`config.mk`:
```
export PLATFORM = asap7
export DESIGN_NAME = decimating_averager
export DESIGN_NICKNAME = d
export VERILOG_FILES = /design/src/rtl/decimating_averager.sv
export SDC_FILE = /design/constraint.sdc
export NUM_CORES = 1
export LEC_CHECK = 0
export ABC_AREA = 1
export BUFFER_PORTS_ARGS = -buffer_cell BUFx4_ASAP7_75t_R
export CORE_AREA = 1 1 20 20.2
export CORNER = TC
export CTS_CLUSTER_DIAMETER = 10
export DETAILED_ROUTE_END_ITERATION = 6
export DIE_AREA = 0 0 21 21.2
export HOLD_SLACK_MARGIN = 8.0
export SYNTH_ARGS = -nofsm -noshare
export SYNTH_HDL_FRONTEND = slang
export SYNTH_SLANG_ARGS = --single-unit
```
`constraint.sdc`:
```
# times in ps, capacitances in fF
create_clock -name clk_i -period 465 [get_ports clk_i]
set_clock_uncertainty 5 [all_clocks]
set_input_delay 46.5 -clock clk_i [delete_from_list [all_inputs] [get_ports clk_i]]
set_output_delay 46.5 -clock clk_i [all_outputs]
set_load 2 [all_outputs]
```
`src/rtl/decimating_averager.sv`:
```
// Boxcar decimator: averages 2^k valid samples and emits the floor mean with a one-cycle valid_o.
// Latency is one cycle after the final sample. There is no backpressure: one sample is accepted every clock.
module decimating_averager #(
  parameter int WIDTH    = 16,
  parameter int MAX_LOG2 = 10,
  parameter int LOGW     = 4
) (
  input  logic                    clk_i,
  input  logic                    rst_i,
  input  logic signed [WIDTH-1:0] data_i,
  input  logic                    valid_i,
  input  logic        [LOGW-1:0]  log2_n_i,
  output logic signed [WIDTH-1:0] out_o,
  output logic                    valid_o,
  output logic                    busy_o
);

  localparam int ACCW = WIDTH + MAX_LOG2;
  localparam logic [LOGW-1:0] K_MAX = LOGW'(MAX_LOG2);

  logic signed [ACCW-1:0]  acc_q, acc_d, sum, shifted;
  logic        [MAX_LOG2-1:0] cnt_q, cnt_d, last_cnt;
  logic        [LOGW-1:0]  k_q, k_d, k_clamp, k_cur;
  logic signed [WIDTH-1:0] out_q, out_d;
  logic                    valid_q, valid_d;

  always_comb begin
    k_clamp = (log2_n_i > K_MAX) ? K_MAX : log2_n_i;
    // The first sample of a block already uses the newly latched ratio.
    k_cur    = (cnt_q == '0) ? k_clamp : k_q;
    last_cnt = ~({MAX_LOG2{1'b1}} << k_cur);
    sum      = acc_q + {{MAX_LOG2{data_i[WIDTH-1]}}, data_i};
    shifted  = sum >>> k_cur;

    acc_d   = acc_q;
    cnt_d   = cnt_q;
    k_d     = k_q;
    out_d   = out_q;
    valid_d = 1'b0;

    if (valid_i) begin
      if (cnt_q == '0) begin
        k_d = k_clamp;
      end
      if (cnt_q == last_cnt) begin
        out_d   = shifted[WIDTH-1:0];
        valid_d = 1'b1;
        acc_d   = '0;
        cnt_d   = '0;
      end else begin
        acc_d = sum;
        cnt_d = cnt_q + 1'b1;
      end
    end
  end

  always_ff @(posedge clk_i) begin
    if (rst_i) begin
      acc_q   <= '0;
      cnt_q   <= '0;
      k_q     <= '0;
      out_q   <= '0;
      valid_q <= 1'b0;
    end else begin
      acc_q   <= acc_d;
      cnt_q   <= cnt_d;
      k_q     <= k_d;
      out_q   <= out_d;
      valid_q <= valid_d;
    end
  end

  assign out_o   = out_q;
  assign valid_o = valid_q;
  assign busy_o  = (cnt_q != '0);

endmodule
```
* After elaboration in Yosys (flattened, before gate mapping)
Cells that the tools add are included.
** Word-level totals
- Register bits :: 57
- Bits in latches :: 0
- RAM bits :: 0
- Bits in read-only memories :: 0
- Output and inout bits :: 18
- Memories :: 0
** Operators by class
- $add $sub $neg :: 2
- Multiply operators :: 0
- Divide/modulo/power cells :: 0
- Order comparisons :: 1
- Equality and inequality tests :: 1
- Shift operators :: 2
- Muxes and demuxes :: 5
- Bitwise gates (word level) :: 2
- Reduce and logical (&&, ||, !) cells :: 4
** Operators by type and width (count)
- 26-bit adder :: 1
- 26-bit two-way mux :: 1
- 26-bit by 4-bit >>> shifter with 16-bit output :: 1
- 10-bit by 1-bit adder with 10-bit output, second input constant :: 1
- 10-bit == test :: 1
- 10-bit zero test :: 1
- 10-bit two-way mux :: 1
- 10-bit NOT :: 1
- 10-bit nonzero test :: 1
- 10-bit by 4-bit << shifter with 10-bit output, first input constant :: 1
- 4-bit two-way mux :: 2
- 4-bit greater-than comparator, second input constant :: 1
- 2-bit AND reduction :: 1
- 2-bit OR reduction :: 1
- 1-bit two-way mux :: 1
- 1-bit NOT :: 1

* Logic depth before layout (Yosys ltp)
Gate-level depths: netlist of the first run.
- Depth after elaboration :: 7
- Gate-level depth with buffers :: 18

* Worst setup path after synthesis of the first run
OpenSTA, ideal clock, no wires.
- Kind :: register to register
- From :: reg cnt_q[5]
- To :: reg acc_q[13]
- Data arrival time :: 415.7 ps
- Required time :: 442.0 ps
- Slack :: 26.3 ps
- Stages on the path, launching flop included :: 16
- Path buffers :: 2
- Path through :: DFFHQNx1 > NAND2x1 > NOR2x2 > NAND3x2 > NAND2x1 > NAND2x2 > INVx3 > NAND2x1 > OAI21x1 > XOR2x2 > NOR2x2 > NAND3x2 > BUFx6f > BUFx4f > AND3x1 > OA21x2
** Between the ends
- Longest elaborated chain between the ends :: 6
** Ends and longest elaborated chain
- from (decl) :: line 22 : logic [MAX_LOG2-1:0] cnt_q, cnt_d, last_cnt;
- from (signal assigned) :: line 66 : cnt_q <= cnt_d;
- 10-bit zero test :: line 30 : k_cur = (cnt_q == '0) ? k_clamp : k_q;
- 4-bit two-way mux
- 10-bit by 4-bit << shifter with 10-bit output :: line 31 : last_cnt = ~({MAX_LOG2{1'b1}} << k_cur);
- 10-bit NOT :: line 31
- 10-bit == test * :: line 45 : if (cnt_q == last_cnt) begin
- 26-bit two-way mux * :: line 45
- to (signal assigned) :: line 59 : acc_q <= '0;
- to (signal assigned) :: line 65 : acc_q <= acc_d;
- to (decl) :: line 21 : logic signed [ACCW-1:0] acc_q, acc_d, sum, shifted;
Mark *: on every way between the ends. The rest lies on a longest branch, timed or not.
A chain may end at the register's enable or synchronous reset.

* Worst setup path after layout of the first run
- From :: reg cnt_q[1]
- To :: reg acc_q[12]
The elaborated chain is that of the path after synthesis.

==> reports/results.tsv, run 1 <==
metric	value	unit
GPL Wtd Cong	0.614	
clock root cell	BUFx4	
Critical Path AT	493	ps
drt first pass iters	3	
clock transition at the registers of the reported paths	26	ps
ANT nets after route	0	
Post-synth ARST share	0	%
relative slew slack	59.6	%
gr usage total	6.58	%
Antenna diodes	0	
WL final	2390	um
critical path type	reg -> reg	
Synth Net Count	980	
drc violations	0	
CP required	512	ps
per-cell routed wire length	2.08	um
Synth area leaders	DFFHQNx1 (16%), AOI21x1 (14%), OAI21x1 (11%)	
Yosys top cell area share	15.7	%
vias in the first global route	7022	
register bit total from synthesis	57	
CTS H-tree depth	3	
share of post-route cells with drive strength above 1	23.9	%
Peak supply drop	2420	uV
Vias/cell	6.84	
Die ar.	445	um2
1st-iter DRT viols	118	
Clock Latency Late Sink	66	ps
CTS buffer count	9	
Synthesis Warnings	1	
Final period util	96.0	%
starting density of the core	29.6	%
Worst-Margin Slew	129	ps
CTS sink cnt	57	
crit path max fanout	11	
Setup Viol. Count Final	0	
global route total overflow	0	
I/O pin total	41	
Worst Setup End Kind	register	
dpl cells	1128	
Fmax achieved	2.24	GHz
post-synth cell types	37	
PwrDens	6610	nW/um2
Core Box Area	358	um2
Die Y	21.2	um
Post-Syn Area	106	um2
status	complete, no violations	
RSZ-0062 raised after global routing	false	
hpwl dp	2000	um
Layout area overhead	9.79	%
via count	7848	
worst hold path class	in -> reg	
static leakage	96.9	nW
max-slew violations	0	
Setup crit start kind	register	
clock buffer depth	2	
Avg Cell Area, Syn	0.111	um2
max_cap viols	0	
Syn Inst Count	956	
Final min period	447	ps
Rows	70	
largest net degree at the start of global routing	31	
fin cells	1148	
IO buf count	40	
Synth area leader	DFFHQNx1	
Post-synth top flop	DFFHQNx1	
first-pass GRT wire length	3720	um
hold_buf cts	0	
Horiz. Die Dim	21	um
CTS tree	built	
setup tns final	0	ps
register area share after synthesis	15.7	%
fin nets	1027	
Fin. Hold Viols	0	
==> synthesized netlist by cell type (all sizes together) (4+ instances only) <==
library cell  instances
AND2                 24
AND3                 37
AO21                 39
AOI21               130
BUF                  40
DFFHQN               57
INV                 125
NAND2               132
NAND3                19
NOR2                120
NOR3                 10
OA21                 35
OAI21                99
OR2                   4
OR3                  15
XNOR2                22
XOR2                 40
==> per-layer routing <==
| layer | global-route usage [%] | wire length (um) |
|---|---|---|
| M2 | 16.7 | 1050 |
| M3 | 12.6 | 1120 |
| M4 | 1.44 | 176 |
| M5 | 1.18 | 40 |
| M6 | 0 | 0 |
| M7 | 0 | 0 |
==> cells by family (layout without fill, tap and decap cells) <==
kind of cell	after synthesis	after routing	share of synthesized area, %
buffers and inverters	165	217	8.76
xor gates and xnor gates	62	62	9.38
and+or+nand+nor	362	362	33.4
DFF	57	57	15.7
AOI/OAI and AO/OA	309	309	32.6
adders and majority gates	1	1	0.192
==> critical path, stage by stage, from the launching register on <==
cell and delay (ps):
DFFHQNx1 70, NAND2x1 24, NOR2x1 20, NAND2x2 20, NOR2x2 20, NAND2x1 21, NAND2x2 31, NAND3x2 34
XOR2x2 33, NAND2x1 12, NOR2x1 19, NAND3x2 31, BUFx6f 29, AND2x2 29, OAI21x1 13, AOI21x1 13
==> path summary, 6_finish.rpt <==
path | slack, ps | startpoint | depth (start not counted) | end
setup / recovery | 18 | cnt_q[1] | 15 | acc_q[12]
hold / removal | 14 | rst_i | 2 | out_o[1]
setup reg to reg | 18 | cnt_q[1] | 15 | acc_q[12]
hold reg to reg | 62 | out_o[14] | 3 | out_o[14]
==> timing repair <==
item	4_1_cts	5_1_grt
setup endpoints to repair	0	18
setup buffers	0	4
resized for setup	0	1
==> final cells by class <==
class / instances / area (um2)
fill: 1686 / 242
multi-input combinational: 734 / 80.3
sequential: 57 / 16.6
timing repair buffer: 76 / 7.46
inverter: 125 / 5.54
tap: 140 / 4.08
clock buffer: 11 / 1.79
clock inverter: 5 / 0.685
==> placed cells by master, fill, tap and decap left out, drive strengths merged <==
master / count
DFFHQN: 57
CKINVDC: 1
INV: 129
XNOR2: 22
AOI21: 130
NOR3: 10
AO22: 1
AO21: 39
AOI22: 1
NAND3: 19
AND3: 37
OA21: 35
AOI211: 1
OR4: 1
BUF: 87
OA22: 1
OAI22: 1
OR2: 4
AND2: 24
OAI21: 99
XOR2: 40
FA: 1
AO32: 1
NAND2: 132
OR3: 15
NOR2: 120
==> per-stage QoR <==
stage               util (%)  power, W  area, um2  setup slack [ps]  hold slack (ps)
finish                  32.5  0.000771        117              18.4             13.6
global route            32.5  0.000800        117              2.45             12.9
CTS                     32.4  0.000772        116             0.212             11.9
detailed placement      31.7  0.000620        114             0.994             63.0
global placement        31.7  0.000618        114              6.04             62.5
floorplan                  -  0.000571        106              26.3             57.7
==> power breakdown <==
part | internal (W) | switching [W]
Clock | 0.0000836 | 0.0000722
Combinational | 0.000170 | 0.000275
Sequential | 0.000158 | 0.0000116
==> sequential cells by signal (all words and copies together) (netlist names) <==
register and count:
acc_q 26, k_q 4, cnt_q 10, out_o 16, valid_o 1
(Power assumes the default switching activity.)
==> run 2, diff against run 1 <==
--- a/config.mk
+++ b/config.mk
@@ -13,6 +13,7 @@
 export DETAILED_ROUTE_END_ITERATION = 6
 export DIE_AREA = 0 0 21 21.2
 export HOLD_SLACK_MARGIN = 8.0
+export PLACE_DENSITY_LB_ADDON = 0.15
 export SYNTH_ARGS = -nofsm -noshare
 export SYNTH_HDL_FRONTEND = slang
 export SYNTH_SLANG_ARGS = --single-unit
==> reports/results.tsv, run 2 (synthesis results as in run 1) <==
metric	value	unit
status	complete, no violations	
gr usage total	7.22	%
GPL Wtd Cong	0.582	
max_cap viols	0	
worst r2r src	cnt_q[4]	
IO buf count	40	
family with the most delay on the worst path	simple AND/OR/NAND/NOR gates	
global route total overflow	0	
post-layout util	32.4	%
CP required	512	ps
share of power burned in combinational logic	57.2	%
ANT nets after route	0	
Worst Setup End Kind	register	
Clk pwr share	21.1	%
Fin. Hold Viols	0	
Die Y	21.2	um
vias in the first global route	7088	
I/O pin total	41	
relative slew slack	43.8	%
drc violations	0	
clock root cell	BUFx4	
Setup crit start kind	register	
Final min period	449	ps
Seq. cell area	16.6	um2
register share of total power	21.8	%
largest net degree at the start of global routing	50	
Hold Slack	26.2	ps
WL final	2570	um
max FFs per register	26	
Vias/cell	6.84	
Largest Register	acc_q	
commonest non-fill, non-tap cells in the layout	AOI21x1 (130), NAND2x1 (126), INVx1 (122)	
Layout fillers	1835	
Horiz. Die Dim	21	um
fin cells	1144	
CTS tree	built	
drt first pass iters	4	
clock transition at the registers of the reported paths	24	ps
post_cts resized	0	
most common cell after layout, fill and taps aside	AOI21x1	
Layout area overhead	9.26	%
crit path max fanout	19	
Final period util	96.5	%
CTS sink cnt	57	
per-cell routed wire length	2.25	um
CTS H-tree depth	3	
share of post-route cells with drive strength above 1	23.5	%
Psw	0.000352	W
starting density of the core	29.6	%
Critical Path AT	495	ps
RSZ-0062 raised after global routing	false	
Hold Startpoint	rst_i	
max-slew violations	0	
Rows	70	
Fmax achieved	2.23	GHz
CP Buf/Inv Count	2	
CP startpoint	cnt_q[4]	
Clock Latency Late Sink	67	ps
hpwl dp	2140	um
Setup Viol. Count Final	0	
Antenna diodes	0	
Die ar.	445	um2
dpl cells	1127	
Peak supply drop	1970	uV
Int Pwr	0.000429	W
critical path type	reg -> reg	
worst hold path class	in -> reg	
CP max-delay cell	DFFHQNx1	
1st-iter DRT viols	93	
static leakage	96.3	nW
Switching Fraction	45.0	%
via count	7828	
clock buffer depth	2	
Crit path largest cell delay	65	ps
CP cell instances	NAND2x1 > NOR2x2 > NAND3x2 > NAND2x1 > NAND2x2 > BUFx3 > AND2x2 > XOR2x1 > NOR2x2 > NAND3x2 > BUFx6f > AND2x2 > OAI21x1 > AOI21x1	
fin nets	1023	
CTS buffer count	9	
PwrDens	6740	nW/um2
setup tns final	0	ps
Worst-Margin Slew	180	ps
Core Box Area	358	um2
first-pass GRT wire length	3960	um
area of the multi-input gates	80.2	um2
==> run 2: final timing paths <==
check | end | cells past startpoint | slack, ps
max | acc_q[12] | 14 | 16
min | out_o[1] | 3 | 26
max reg2reg | acc_q[12] | 14 | 16
min reg2reg | out_o[7] | 3 | 63
==> run 2: timing repair <==
action                                  in CTS  in global routing
endpoints found under the hold margin        0                  1
setup buffers                                0                  0
hold buffers                                 0                  1
endpoints found under the setup margin       0                  0
==> run 2: worst min-delay path, cell delays in order <==
cell     delay, ps
BUFx2           13
BUFx4           38
AOI21x1         14
==> run 2: area by class of cell <==
cell class / count / area share, %
Inverter: 125 / 4.78
Timing Repair Buffer: 72 / 6.07
Clock buffer: 15 / 2.06
Multi-Input combinational cell: 734 / 69.2
Clock inverter: 1 / 0.0629
Tap cell: 140 / 3.52
Sequential cell: 57 / 14.3
==> run 2: power by group through the flow <==
stage | clock [W] | sequential, W | combinational [W]
5_1_grt | 0.000173 | 0.000171 | 0.000470
6_report | 0.000165 | 0.000170 | 0.000446
2_1_floorplan | 0 | 0.000174 | 0.000397
3_3_place_gp | 0 | 0.000176 | 0.000449
3_5_place_dp | 0 | 0.000176 | 0.000449
4_1_cts | 0.000168 | 0.000170 | 0.000449
==> run 2: routing by layer <==
| layer | vias up | global-route usage (%) | wire length, um |
|---|---|---|---|
| M6 | 0 | 0 | 0 |
| M4 | 27 | 1.47 | 113 |
| M2 | 4402 | 19.3 | 1250 |
| M3 | 215 | 13.2 | 1170 |
| M1 | 3184 | - | - |
| M5 | 0 | 1.36 | 35 |
| M7 | - | 0 | 0 |
==> run 2: through the flow <==
stage | setup slack (ps) | total power [W] | instance area, um2
3_3_place_gp | 24.1 | 0.000625 | 113
2_1_floorplan | 26.3 | 0.000571 | 106
6_report | 16.3 | 0.000781 | 116
3_5_place_dp | 21.2 | 0.000624 | 113
4_1_cts | 18.6 | 0.000787 | 116
5_1_grt | 0.570 | 0.000814 | 116
